[config.mk]
export PLATFORM = ihp-sg13g2
export DESIGN_NAME = burst_wr_ctrl_flat
export DESIGN_NICKNAME = d
export VERILOG_FILES = /design/src/rtl/burst_wr_pkg.sv /design/src/rtl/burst_wr_ctrl_if.sv /design/src/rtl/burst_len_calc.sv /design/src/rtl/burst_wr_ctrl.sv /design/src/flat_wrapper.sv
export SDC_FILE = /design/constraint.sdc
export NUM_CORES = 1
export LEC_CHECK = 0
export BUFFER_PORTS_ARGS = -buffer_cell sg13g2_buf_2
export CAP_MARGIN = 30
export CORE_UTILIZATION = 57
export DETAILED_ROUTE_END_ITERATION = 6
export PLACE_DENSITY = 0.94
export RECOVER_POWER = 100
export SLEW_MARGIN = 10
export SYNTH_ARGS = -nofsm -noshare
export SYNTH_HDL_FRONTEND = slang
export SYNTH_SLANG_ARGS = --single-unit
export TNS_END_PERCENT = 30
[constraint.sdc]
create_clock -name clk -period 2.7 [get_ports clk]
set_clock_uncertainty 0.1 [all_clocks]
set_input_delay 0.135 -clock clk [delete_from_list [all_inputs] [get_ports clk]]
set_output_delay 0.135 -clock clk [all_outputs]
set_load 0.1 [all_outputs]
[src/rtl/burst_wr_pkg.sv]
// Shared types and helpers for the burst write controller.
package burst_wr_pkg;

  typedef enum logic [2:0] {
    IDLE,
    CALC,
    WAIT_DATA,
    BURST,
    DONE,
    WAIT_RELEASE
  } state_t;

  localparam int unsigned CTRL_ABORT_BIT = 0;

  // Legal burst length: min of remaining words, max burst and words left
  // before the next boundary. addr is a byte address.
  function automatic int unsigned burst_len(
    input logic [63:0] rem,
    input logic [63:0] addr,
    input int unsigned max_burst,
    input int unsigned boundary,
    input int unsigned bytes
  );
    logic [63:0] offs;
    logic [63:0] room;
    offs = addr & (64'(boundary) - 64'd1);
    room = (64'(boundary) - offs) / 64'(bytes);
    if (64'(max_burst) < room) room = 64'(max_burst);
    if (rem < room) room = rem;
    return room[31:0];
  endfunction

endpackage

[src/rtl/burst_wr_ctrl_if.sv]
// Avalon-MM burst write bus between the controller and the memory bridge.
interface burst_wr_ctrl_if #(
  parameter int unsigned ADDR_W = 32,
  parameter int unsigned DATA_W = 32,
  parameter int unsigned BC_W   = 4
);
  logic [ADDR_W-1:0] address;
  logic [DATA_W-1:0] writedata;
  logic              write;
  logic [BC_W-1:0]   burstcount;
  logic              waitrequest;

  modport master (
    output address, writedata, write, burstcount,
    input  waitrequest
  );

  modport slave (
    input  address, writedata, write, burstcount,
    output waitrequest
  );
endinterface

[src/rtl/burst_len_calc.sv]
// Registered burst length for the next burst from remaining words and address.
module burst_len_calc
  import burst_wr_pkg::*;
#(
  parameter  int unsigned ADDR_W         = 32,
  parameter  int unsigned DATA_W         = 32,
  parameter  int unsigned MAX_BURST      = 8,
  parameter  int unsigned BOUNDARY_BYTES = 4096,
  localparam int unsigned BC_W           = $clog2(MAX_BURST) + 1
) (
  input  logic              clk,
  input  logic              reset,
  input  logic              load,
  input  logic [ADDR_W-1:0] rem_words,
  input  logic [ADDR_W-1:0] cur_addr,
  output logic [BC_W-1:0]   blen
);

  // Capture the min-of-three length when the controller asks for it.
  always_ff @(posedge clk or negedge reset) begin
    if (!reset) begin
      blen <= '0;
    end else if (load) begin
      blen <= BC_W'(burst_len(64'(rem_words), 64'(cur_addr), MAX_BURST,
                              BOUNDARY_BYTES, DATA_W / 8));
    end
  end

endmodule

[src/rtl/burst_wr_ctrl.sv]
// Drains one packet from a show-ahead FIFO into memory as legal Avalon bursts.
module burst_wr_ctrl
  import burst_wr_pkg::*;
#(
  parameter  int unsigned DATA_W         = 32,
  parameter  int unsigned ADDR_W         = 32,
  parameter  int unsigned MAX_BURST      = 8,
  parameter  int unsigned BOUNDARY_BYTES = 4096,
  parameter  int unsigned USEDW_W        = 9,
  localparam int unsigned BC_W           = $clog2(MAX_BURST) + 1
) (
  input  logic               clk,
  input  logic               reset,
  input  logic               wr_ctrl,
  input  logic [31:0]        control,
  input  logic [ADDR_W-1:0]  pkt_begin,
  input  logic [ADDR_W-1:0]  pkt_end,
  input  logic [ADDR_W-1:0]  write_address,
  input  logic [DATA_W-1:0]  fifo_out,
  input  logic               empty,
  input  logic [USEDW_W-1:0] usedw,
  output logic               rd_from_fifo,
  output logic               wr_ctrl_rdy,
  output logic               done,
  output logic [ADDR_W-1:0]  words_written,
  burst_wr_ctrl_if.master    avm
);

  localparam int unsigned BYTES = DATA_W / 8;

  state_t state, state_nx;

  logic [ADDR_W-1:0] cur_addr;
  logic [ADDR_W-1:0] rem_words;
  logic [ADDR_W-1:0] address_q;
  logic [BC_W-1:0]   burstcount_q;
  logic [BC_W-1:0]   beat_cnt;
  logic [BC_W-1:0]   blen;
  logic              write_q;

  logic              accept;
  logic              calc;
  logic              start;
  logic              last;
  logic              beat;
  logic [ADDR_W-1:0] len_bytes;
  logic [ADDR_W:0]   len_round;
  logic              unused_ctrl;

  // Only the abort bit of control is meaningful.
  assign unused_ctrl = ^control;

  // Packet length in bytes, clamped at zero, rounded up to whole words.
  always_comb begin
    len_bytes = '0;
    if (pkt_end > pkt_begin) len_bytes = pkt_end - pkt_begin;
    len_round = {1'b0, len_bytes} + (ADDR_W + 1)'(BYTES - 1);
  end

  assign beat         = write_q & ~avm.waitrequest;
  assign rd_from_fifo = beat;

  assign avm.address    = address_q;
  assign avm.burstcount = burstcount_q;
  assign avm.write      = write_q;
  assign avm.writedata  = fifo_out;

  burst_len_calc #(
    .ADDR_W        (ADDR_W),
    .DATA_W        (DATA_W),
    .MAX_BURST     (MAX_BURST),
    .BOUNDARY_BYTES(BOUNDARY_BYTES)
  ) u_len_calc (
    .clk      (clk),
    .reset    (reset),
    .load     (calc),
    .rem_words(rem_words),
    .cur_addr (cur_addr),
    .blen     (blen)
  );

  // State register.
  always_ff @(posedge clk or negedge reset) begin
    if (!reset) state <= IDLE;
    else        state <= state_nx;
  end

  // Next-state and control strobes.
  always_comb begin
    state_nx    = state;
    accept      = 1'b0;
    calc        = 1'b0;
    start       = 1'b0;
    last        = 1'b0;
    wr_ctrl_rdy = 1'b0;
    done        = 1'b0;
    case (state)
      IDLE: begin
        wr_ctrl_rdy = 1'b1;
        if (wr_ctrl) begin
          accept   = 1'b1;
          state_nx = CALC;
        end
      end
      CALC: begin
        if (rem_words == '0 || control[CTRL_ABORT_BIT]) begin
          state_nx = DONE;
        end else begin
          calc     = 1'b1;
          state_nx = WAIT_DATA;
        end
      end
      WAIT_DATA: begin
        if (!empty && 32'(usedw) >= 32'(blen)) begin
          start    = 1'b1;
          state_nx = BURST;
        end
      end
      BURST: begin
        if (beat && beat_cnt == blen - 1'b1) begin
          last     = 1'b1;
          state_nx = CALC;
        end
      end
      DONE: begin
        done     = 1'b1;
        state_nx = WAIT_RELEASE;
      end
      WAIT_RELEASE: begin
        if (!wr_ctrl) state_nx = IDLE;
      end
      default: state_nx = IDLE;
    endcase
  end

  // Transfer bookkeeping and Avalon command registers.
  always_ff @(posedge clk or negedge reset) begin
    if (!reset) begin
      cur_addr      <= '0;
      rem_words     <= '0;
      words_written <= '0;
      address_q     <= '0;
      burstcount_q  <= '0;
      beat_cnt      <= '0;
      write_q       <= 1'b0;
    end else begin
      if (accept) begin
        cur_addr      <= write_address;
        rem_words     <= ADDR_W'(len_round / (ADDR_W + 1)'(BYTES));
        words_written <= '0;
      end
      if (start) begin
        address_q    <= cur_addr;
        burstcount_q <= blen;
        beat_cnt     <= '0;
        write_q      <= 1'b1;
      end
      if (beat) begin
        beat_cnt      <= beat_cnt + 1'b1;
        words_written <= words_written + 1'b1;
      end
      if (last) begin
        write_q   <= 1'b0;
        cur_addr  <= cur_addr + ADDR_W'(blen) * ADDR_W'(BYTES);
        rem_words <= rem_words - ADDR_W'(blen);
      end
    end
  end

endmodule
[src/flat_wrapper.sv]
// flat-port wrapper written by rule: the top's interface ports become plain ports
module burst_wr_ctrl_flat import burst_wr_pkg::*;
#(
  parameter  int unsigned DATA_W         = 32,
  parameter  int unsigned ADDR_W         = 32,
  parameter  int unsigned MAX_BURST      = 8,
  parameter  int unsigned BOUNDARY_BYTES = 4096,
  parameter  int unsigned USEDW_W        = 9,
  localparam int unsigned BC_W           = $clog2(MAX_BURST) + 1
)
  (clk, reset, wr_ctrl, control, pkt_begin, pkt_end, write_address, fifo_out, empty, usedw, rd_from_fifo, wr_ctrl_rdy, done, words_written, avm_address, avm_writedata, avm_write, avm_burstcount, avm_waitrequest);
  burst_wr_ctrl_if #(.ADDR_W(ADDR_W), .DATA_W(DATA_W)) avm_i ();
  input  logic clk;
  input  logic reset;
  input  logic wr_ctrl;
  input  logic [31:0] control;
  input  logic [ADDR_W-1:0] pkt_begin;
  input  logic [ADDR_W-1:0] pkt_end;
  input  logic [ADDR_W-1:0] write_address;
  input  logic [DATA_W-1:0] fifo_out;
  input  logic empty;
  input  logic [USEDW_W-1:0] usedw;
  output logic rd_from_fifo;
  output logic wr_ctrl_rdy;
  output logic done;
  output logic [ADDR_W-1:0] words_written;
  output wire logic [$bits(avm_i.address)-1:0] avm_address;
  output wire logic [$bits(avm_i.writedata)-1:0] avm_writedata;
  output wire logic [$bits(avm_i.write)-1:0] avm_write;
  output wire logic [$bits(avm_i.burstcount)-1:0] avm_burstcount;
  input wire logic [$bits(avm_i.waitrequest)-1:0] avm_waitrequest;
  assign avm_address = avm_i.address;
  assign avm_writedata = avm_i.writedata;
  assign avm_write = avm_i.write;
  assign avm_burstcount = avm_i.burstcount;
  assign avm_i.waitrequest = avm_waitrequest;
  burst_wr_ctrl #(.DATA_W(DATA_W), .ADDR_W(ADDR_W), .MAX_BURST(MAX_BURST), .BOUNDARY_BYTES(BOUNDARY_BYTES), .USEDW_W(USEDW_W)) u_core (.clk(clk), .reset(reset), .wr_ctrl(wr_ctrl), .control(control), .pkt_begin(pkt_begin), .pkt_end(pkt_end), .write_address(write_address), .fifo_out(fifo_out), .empty(empty), .usedw(usedw), .rd_from_fifo(rd_from_fifo), .wr_ctrl_rdy(wr_ctrl_rdy), .done(done), .words_written(words_written), .avm(avm_i));
endmodule
==> impl_results.md, run 1 <==
* CP max FO at 7
* 1st-pass router iterations at 5
* Die area at 0.0502 sq mm
* Initial Utilization at 0.582
* Synth top area cells: dfrbpq_1 35%, o21ai_1 7.7%, buf_1 4.9%
* Yosys reg bits at 144
* Crit. End Element: register
* Peak supply drop at 0.0114 V
* Slack of the critical path at 0.282 ns
* Inst Count DP at 1640
* Combinational fraction of design power at 0.301
* Worst Path Buf+Inv at 0
* WP data arrival at 2.57 ns
* Period utilisation layout at 0.896
* Clock Latency Late Sink at 0.37 ns
* Hold_ws at 0.0199 ns
* Core area at 0.0349 sq mm
* Post-layout min period at 2.42 ns
* CTS tree: done
* WL/cell at 27.0 um
* Port bufs at 182
* Register area at 0.00705 sq mm
* Pleak at 872 nW
* Status: complete, but fails checks
* Net count of the mapped netlist at 1685
* Family with the most delay on the worst path: simple AND/OR/NAND/NOR gates
* Total number of H-tree levels at 5
* Drt drc at 0
* Syn_area_per_cell at 13.5 sq um
* Internal power at 6.58 mW
* Startpoint types: register
* Final wirelength at 47000 um
* Area Overhead vs Synth at 15.6%
* Count leader, synth: o21ai_1
* Worst slew margin at 0.817
* Placer Congestion at 0.530
* Vias post-DR at 11900
* NetSw at 3.32 mW
* Synth area leader: dfrbpq_1
* Synth top area share at 0.347
* GR Overflow Total at 0
* Clk slew on worst S/H paths at 0.03 ns
* Switching Fraction at 0.336
* Achievable Freq at 413 MHz
* YS warnings at 1
* GRT Util Overall at 0.121
* Critical Path Max Stage Delay at 0.30 ns
* Detailed Route Iter0 Violations at 973
* CP required at 2.85 ns
* Failing checks: fanout limit
* Hold Crit Class: in -> reg
* Final Hold Violating Endpoints at 0
* Total power at 9.91 mW
* Sequential area share after synthesis at 0.347
* Tapcell Cnt at 0
* Synth Flop Type: dfrbpq_1
* Antenna violations before repair at 0
* Post-synthesis mux area share at 0.0455
* Net total in the final layout at 1901
* PwrDens at 421 mW/mm^2
* Die H at 224 um
* Pin count of the biggest net entering global routing at 17
* Measured slew at the worst slew-check pin at 0.460 ns
* XOR/XNOR share of the synthesized area at 0.0663
* Combinational family with the most area after synthesis: simple AND/OR/NAND/NOR gates
* Num CTS Buffers at 49
* Slew Viols, Final at 0
* Slowest stage cell, crit path: nor4_2
* Multi-input logic area at 0.0117 sq mm
* Clock root buffer: buf_8
* Post-Synthesis Cells at 1511
* Die X at 224 um
* # diodes at 0
* Clock share of power at 0.261
* Crit Path Category: reg -> reg
* MaxCap Viol Count at 0
* Final ANT Viol Nets at 0
* Number of vias per cell at 6.85
* Share of layout cells above drive strength 1 at 0.0959
* Num Clock Sinks at 144
* Pins over their fanout limit at 1
* Final setup violation count at 0
* Synthesized area at 0.0204 sq mm
* RSZ-0062 raised after global routing: false
* Simple-Gate Fraction of Synth Area at 0.279
* Register share of total power at 0.438
* Setup WS pre-CTS at 0.116 ns
* Finished Layout Cells at 1741
* Rows at 49
* Clock Path Buffers at 3
* Post-DP HPWL at 35300 um
* Vias in the first global route at 11400
* Yosys cell types at 33
* First-pass GRT wire length at 74600 um
* Critical path, cell by cell: a22oi_1 > or3_1 > nand3_1 > a21oi_1 > nor4_2 > nand4_1 > nor3_1 > and2_1 > and2_1 > nand2_1 > or3_1 > nand3_1
* Most common library cells after synthesis: 172 x o21ai_1, 144 x dfrbpq_1, 138 x buf_1
* Compound-Gate Fraction of Synth Area at 0.182
* Ports at 278
* Setup tns final at 0 ns
* # fillers at 1685
layer usage:
layer   vias up  wire length, um  global-route usage
Metal5        -                0                   0
Metal4        0             3180              0.0111
Metal3      577            19100               0.169
Metal2     5548            24700               0.321
Metal1     5793                -                   -
layout make-up:
class	count	area share
clock inverter	16	0.00370
clock buffer	49	0.0639
inverter	71	0.0164
timing repair buffer	320	0.121
multi-input combinational	1141	0.495
sequential	144	0.300
final timing paths:
kind	startpoint	end	slack (ns)	cells past startpoint
setup / recovery	u_core.cur_addr[3]	u_core.cur_addr[31]	0.28	12
hold / removal	empty	u_core.state[0]	0.02	4
setup reg to reg	u_core.cur_addr[3]	u_core.cur_addr[31]	0.28	12
hold reg to reg	u_core.rem_words[31]	u_core.rem_words[31]	0.20	1
max in group asynchronous	reset	u_core.cur_addr[29]	1.27	5
min in group asynchronous	reset	u_core.cur_addr[1]	0.39	2
worst register-to-register path, stage delays in order (launching register included):
cell and delay [ns]:
dfrbpq_1 0.26, a22oi_1 0.13, or3_1 0.19, nand3_1 0.08
a21oi_1 0.23, nor4_2 0.30, nand4_1 0.22, nor3_1 0.21
and2_1 0.18, and2_1 0.13, nand2_1 0.08, or3_1 0.15
nand3_1 0.05
power by group through the flow:
stage / Sequential [mW] / Clock, mW / Combinational [mW]
floorplan: 4.92 / 0 / 1.73
global placement: 4.30 / 0 / 2.84
detailed placement: 4.34 / 0 / 2.94
CTS: 4.33 / 2.58 / 3.02
global route: 4.40 / 2.69 / 3.20
finish: 4.34 / 2.58 / 2.98
per-stage QoR:
step | utilization | area, sq um
floorplan | - | 20400
global placement | 0.615 | 21500
detailed placement | 0.615 | 21500
CTS | 0.677 | 23700
global route | 0.673 | 23500
finish | 0.673 | 23500
repair_timing:
| action | in CTS | in global routing |
|---|---|---|
| resized for setup | 0 | 1 |
| hold buffers | 36 | 0 |
| hold endpoints to repair | 38 | 0 |
| setup buffers | 0 | 0 |
| setup endpoints to repair | 0 | 1 |
flip-flops by register name, summed over array words and instances, names as in the netlist:
signal and count:
u_core.avm.address 32, u_core.avm.burstcount 4, u_core.avm.write 1, u_core.beat_cnt 4
u_core.cur_addr 32, u_core.rem_words 32, u_core.state 3, u_core.u_len_calc.blen 4
u_core.words_written 32
layout by cell type (no fill, tap or decap), types with 4 or more instances in the layout:
cell | netlist | final
buf_16 | 0 | 16
buf_2 | 6 | 109
nand2b_1 | 62 | 62
nor4_2 | 4 | 4
or4_1 | 5 | 5
inv_1 | 71 | 87
or3_1 | 12 | 12
or2_1 | 7 | 7
buf_8 | 5 | 33
xnor2_1 | 64 | 64
xor2_1 | 29 | 29
and3_1 | 13 | 13
buf_1 | 138 | 175
nand3_1 | 69 | 69
and2_1 | 36 | 36
a22oi_1 | 28 | 28
nor2_1 | 116 | 116
nor3_1 | 45 | 45
mux2_1 | 51 | 51
o21ai_1 | 172 | 172
nor4_1 | 25 | 25
a221oi_1 | 40 | 40
nand2_1 | 137 | 137
nand3b_1 | 12 | 12
nand4_1 | 32 | 32
dlygate4sd3_1 | 0 | 36
a21oi_1 | 94 | 94
dfrbpq_1 | 144 | 144
a21o_1 | 29 | 29
nor2b_1 | 40 | 40
and4_1 | 14 | 14
cell families (layout without fill, tap and decap cells):
family                 Yosys count  in the layout
buffers and inverters          226            456
AO/OA/AOI/OAI                  365            365
multiplexers                    51             51
flip-flops                     144            144
XOR/XNOR                        93             93
AND/OR/NAND/NOR                632            632
Note: power is estimated with default switching activity, not from simulation.
==> run 2, diff against run 1 <==
- PLACE_DENSITY: 0.94 -> 0.83
- clock period: 2.7 -> 2.4 ns (I/O delays scaled with it)
==> run 2 against run 1 <==
  * The flow still finishes with violations (fanout limit)
  * Setup slack lost 0.11 ns
  * Via count is 1.2% lower
  * Flip-flop and latch count did not move
  * First-iteration DRC count shrank 19%
  * Wire length decreased by 2.8%
  * Core utilization rose by 1.6 points
  * Clock power increased by 11%
  * Register-to-register slack worse by 0.11 ns
  * Sequential share of layout area decreased by 0.68 points
  * Non-clock buffer count grew 65
  * Sequential power rose by 12%
  * Fmax up 8.4%
  * Critical endpoint is now u_core.rem_words[23]
  * Highest routed layer is now Metal5
==> impl_results.md, run 2 (synthesized netlist as in run 1, its figures left out) <==
* Final wirelength at 45700 um
* Post-DP HPWL at 35000 um
* Port bufs at 182
* Area of placed instances at 0.0221 sq mm
* Rows at 49
* Hold Crit Start: pkt_begin[29]
* R2R Path End: u_core.rem_words[23]
* Total power at 11.2 mW
* Slack of the critical path at 0.169 ns
* Most common cell after layout, fill and taps aside: buf_1
* Final setup violation count at 0
* Failing checks: fanout limit
* Post-CTS Setup Bufs at 0
* Worst slew margin at 0.819
* Number of vias per cell at 6.52
* Critical path, cell by cell: buf_1 > xnor2_1 > nor4_1 > a21oi_1 > nor3_1 > nand3_1 > buf_1 > buf_2 > or4_1 > and2_1 > a22oi_1 > o21ai_1
* Final ANT Viol Nets at 0
* Slew Viols, Final at 0
* Clock Latency Late Sink at 0.37 ns
* Ports at 278
* Status: complete, but fails checks
* Vias post-DR at 11800
* Detailed Route Iter0 Violations at 791
* Hold path endpoint: u_core.rem_words[30]
* 1st-pass router iterations at 5
* Initial Utilization at 0.582
* Critical Path Max Stage Delay at 0.29 ns
* Worst reg-to-reg setup slack at 0.17 ns
* Setup WS pre-CTS at -0.0444 ns
* Share of layout cells above drive strength 1 at 0.104
* Reg2reg start: u_core.u_len_calc.blen[2]
* # diodes at 0
* Achievable Freq at 448 MHz
* Peak supply drop at 0.00709 V
* Clock root buffer: buf_8
* Pleak at 821 nW
* PwrDens at 463 mW/mm^2
* Final core utilization at 0.690
* Vias in the first global route at 11300
* GRT Util Overall at 0.117
* WL/cell at 25.3 um
* MaxCap Viol Count at 0
* Drt drc at 0
* Startpoint types: register
* Pin count of the biggest net entering global routing at 17
* Die H at 224 um
* Family with the most delay on the worst path: simple AND/OR/NAND/NOR gates
* Hold_ws at 0.0291 ns
* Period utilisation layout at 0.930
* RSZ-0062 raised after global routing: false
* CP required at 2.54 ns
* Crit. End Element: register
* Area Overhead vs Synth at 18.4%
* Measured slew at the worst slew-check pin at 0.455 ns
* GR Overflow Total at 0
* Die area at 0.0502 sq mm
* Slowest stage cell, crit path: nand3_1
* Tapcell Cnt at 0
* Hold path cells at 6
* Placer Congestion at 0.524
* Num CTS Buffers at 49
* Worst Path Buf+Inv at 3
* FF-to-FF path depth at 12
* Hold Crit Class: in -> reg
* WP data arrival at 2.37 ns
* Pins over their fanout limit at 1
* Net total in the final layout at 1966
* Clock Path Buffers at 3
* Final Hold Violating Endpoints at 0
* First-pass GRT wire length at 72200 um
* Fin area at 0.0241 sq mm
* CP max FO at 8
* Antenna violations before repair at 0
* Post-layout min period at 2.23 ns
* Num Clock Sinks at 144
* Commonest cells after routing, fill and taps aside: 230 x buf_1, 172 x o21ai_1, 140 x dfrbpq_1
* CTS tree: done
* Clk slew on worst S/H paths at 0.03 ns
* Core area at 0.0349 sq mm
* Die X at 224 um
* Crit Path Category: reg -> reg
* Total number of H-tree levels at 5
* Top cell by count, worst path: buf_1
-- run 2: worst max-delay path by stage --
stage	cells past startpoint	start	endpoint
4_1_cts	12	u_core.cur_addr[6]	u_core.cur_addr[31]
2_1_floorplan	16	u_core.words_written[1]	u_core.words_written[31]
6_report	12	u_core.u_len_calc.blen[2]	u_core.rem_words[23]
3_3_place_gp	15	pkt_begin[0]	u_core.rem_words[27]
5_1_grt	12	u_core.u_len_calc.blen[0]	u_core.rem_words[20]
3_5_place_dp	14	pkt_begin[1]	u_core.rem_words[30]
-- run 2: report_power, final --
part / internal (mW) / total [mW] / switching, mW
Clock: 1.99 / 2.87 / 0.878
Sequential: 4.36 / 4.88 / 0.516
Combinational: 1.11 / 3.41 / 2.30
Total: 7.47 / 11.2 / 3.69
-- run 2: stage by stage --
step | instances | TNS [ns]
2_1_floorplan | 1511 | -0.00271
3_3_place_gp | 1705 | 0
3_5_place_dp | 1705 | -0.204
4_1_cts | 1806 | 0
5_1_grt | 1806 | 0
6_report | 1806 | 0
-- run 2: worst register-to-register path, stage delays in order, from the launching register on --
cell and delay (ns):
dfrbpq_1 0.24, buf_1 0.16, xnor2_1 0.12, nor4_1 0.14
a21oi_1 0.06, nor3_1 0.21, nand3_1 0.29, buf_1 0.16
buf_2 0.14, or4_1 0.22, and2_1 0.11, a22oi_1 0.10
o21ai_1 0.06
-- run 2: routing by layer --
metal	part of all wire	wire, um	track usage	vias up
Metal1	-	-	-	5909
Metal5	0.00050	23	0	-
Metal2	0.53	24300	0.308	5382
Metal3	0.41	18600	0.168	481
Metal4	0.060	2750	0.00685	7
-- run 2: cell type report --
class,count,area [sq um]
flip-flops and latches,144,7060
clock buffers,49,1500
repair buffers,385,3390
multi-input cells,1141,11700
fillers,1777,10800
inverters,71,386
clock inverters,16,87.1
-- run 2: repair_timing --
| item | 4_1_cts | 5_1_grt |
|---|---|---|
| endpoints found under the setup margin | 0 | 11 |
| endpoints found under the hold margin | 38 | 0 |
| hold buffers | 36 | 0 |
| gates resized for setup | 0 | 7 |
==> run 3, diff against run 2 <==
- RECOVER_POWER: 100 -> default
==> run 3 against run 2 <==
  * The run still ends with fanout limit unresolved
  * Setup slack improved by 0.0039 ns
  * Clock-buffer cell count did not move
  * Cell count did not move
  * Die area did not move
  * Register-to-register slack barely moved
  * Non-clock buffer count did not move
  * Global-route usage did not move
  * Design area rose by 0.72%
  * Critical path depth did not move
  * Sequential share of layout area fell by 0.21 points
  * Power rose by 0.80%
  * Hold slack got worse by 0.00079 ns
  * Critical path type unchanged
  * Largest cell class unchanged
==> impl_results.md, run 3 (synthesized netlist as in run 1, its figures left out) <==
* Post-CTS Setup Bufs at 0
* Clock Latency Late Sink at 0.37 ns
* Vias in the first global route at 11300
* Most common cell after layout, fill and taps aside: buf_2
* Initial Utilization at 0.582
* Crit Path Category: reg -> reg
* Period utilisation layout at 0.928
* Measured slew at the worst slew-check pin at 0.416 ns
* Pleak at 822 nW
* Status: complete, but fails checks
* Die X at 224 um
* MaxCap Viol Count at 0
* WP data arrival at 2.37 ns
* Setup tns final at 0 ns
* Final core utilization at 0.695
* Final Hold Violating Endpoints at 0
* Share of layout cells above drive strength 1 at 0.148
* Crit. End Element: register
* Critical path, cell by cell: buf_1 > xnor2_1 > nor4_1 > a21oi_1 > nor3_1 > nand3_1 > buf_1 > buf_2 > or4_1 > and2_1 > a22oi_1 > o21ai_1
* Vias post-DR at 11700
* Num CTS Buffers at 49
* Final setup violation count at 0
* Clock Path Buffers at 3
* Die H at 224 um
* Tapcell Cnt at 0
* Metal2 wire length at 24600 um
* Hold Crit Class: in -> reg
* Reg2reg start: u_core.u_len_calc.blen[2]
* Total number of H-tree levels at 5
* Fin area at 0.0243 sq mm
* GR Overflow Total at 0
* Core area at 0.0349 sq mm
* Post-layout min period at 2.23 ns
* Crit path from: u_core.u_len_calc.blen[2]
* Worst reg-to-reg setup slack at 0.17 ns
* Top cell by count, worst path: buf_1
* Setup WS pre-CTS at -0.0444 ns
* Port bufs at 182
* Rows at 49
* FF-to-FF path depth at 12
* CTS tree: done
* Failing checks: fanout limit
* Slowest stage cell, crit path: nand3_1
* Slack of the critical path at 0.173 ns
* 1st-pass router iterations at 5
* Critical Path Max Stage Delay at 0.28 ns
* Hold path cells at 6
* Worst slew margin at 0.834
* Detailed Route Iter0 Violations at 802
* Antenna violations before repair at 0
* # diodes at 0
* Post-DP HPWL at 35000 um
* Final ANT Viol Nets at 0
* Net total in the final layout at 1966
* Slew Viols, Final at 0
* Drt drc at 0
* Area of placed instances at 0.0221 sq mm
* Num Clock Sinks at 144
* CP max FO at 8
* Clk slew on worst S/H paths at 0.03 ns
* WL/cell at 25.4 um
* Commonest cells after routing, fill and taps aside: 192 x buf_2, 172 x o21ai_1, 152 x buf_1
* First-pass GRT wire length at 72200 um
* Metal3 wire length at 18700 um
* Die area at 0.0502 sq mm
* Routed Metal4 length at 2530 um
* Pins over their fanout limit at 1
* Worst Path Buf+Inv at 3
* Pin count of the biggest net entering global routing at 17
* Achievable Freq at 449 MHz
* Number of vias per cell at 6.49
* Area Overhead vs Synth at 19.3%
* PwrDens at 463 mW/mm^2
* Family with the most delay on the worst path: simple AND/OR/NAND/NOR gates
* CP required at 2.54 ns
* Final wirelength at 45800 um
* Peak supply drop at 0.00716 V
* Worst Setup EP: u_core.rem_words[23]
* Placer Congestion at 0.524
* Hold_ws at 0.0283 ns
* Clock root buffer: buf_8
* R2R Path End: u_core.rem_words[23]
* Cell depth of the worst setup path at 12
* GRT Util Overall at 0.117
* RSZ-0062 raised after global routing: false
* Startpoint types: register
* Ports at 278
[run 3: worst register-to-register path, stage delays in order (launching register included)]
cell      delay [ns]
dfrbpq_1        0.24
buf_1           0.16
xnor2_1         0.12
nor4_1          0.14
a21oi_1         0.06
nor3_1          0.22
nand3_1         0.28
buf_1           0.15
buf_2           0.14
or4_1           0.22
and2_1          0.11
a22oi_1         0.10
o21ai_1         0.06
[run 3: worst min path at each step]
stage,start,to,slack (ns)
after floorplan,reset,u_core.avm.address[0],0.12
after global placement,u_core.state[2],u_core.state[1],0.13
after detailed placement,fifo_out[27],avm_writedata[27],0.14
after CTS,pkt_begin[29],u_core.rem_words[30],0.003
after global routing,pkt_begin[29],u_core.rem_words[30],0.03
final,pkt_begin[29],u_core.rem_words[30],0.03
[run 3: metal layers]
metal | track usage | up-vias | share of wire
Metal4 | 0.00685 | 6 | 0.055
Metal5 | 0 | - | 0.00079
Metal2 | 0.308 | 5362 | 0.54
Metal3 | 0.168 | 449 | 0.41
Metal1 | - | 5911 | -
[run 3: repair_timing]
| action | CTS | global route |
|---|---|---|
| gates resized for setup | 0 | 7 |
| endpoints found under the setup margin | 0 | 11 |
| hold endpoints to repair | 38 | 0 |
| hold buffers | 36 | 0 |
[run 3: cell type report]
class / instances / area [sq um]
multi-input combinational: 1141 / 11700
fill: 1728 / 10700
sequential: 144 / 7060
timing repair buffer: 385 / 3540
clock buffer: 49 / 1500
inverter: 71 / 386
clock inverter: 16 / 87.1
[run 3: metrics by stage]
step | std cells | power [mW]
after global placement | 1705 | 8.16
final | 1806 | 11.3
after detailed placement | 1705 | 8.28
after global routing | 1806 | 11.7
after floorplan | 1511 | 7.48
after CTS | 1806 | 11.2
[run 3: power breakdown]
part	switching [mW]	total (mW)	internal [mW]
clock network	0.880	2.87	1.99
logic	2.31	3.49	1.18
registers	0.523	4.89	4.36
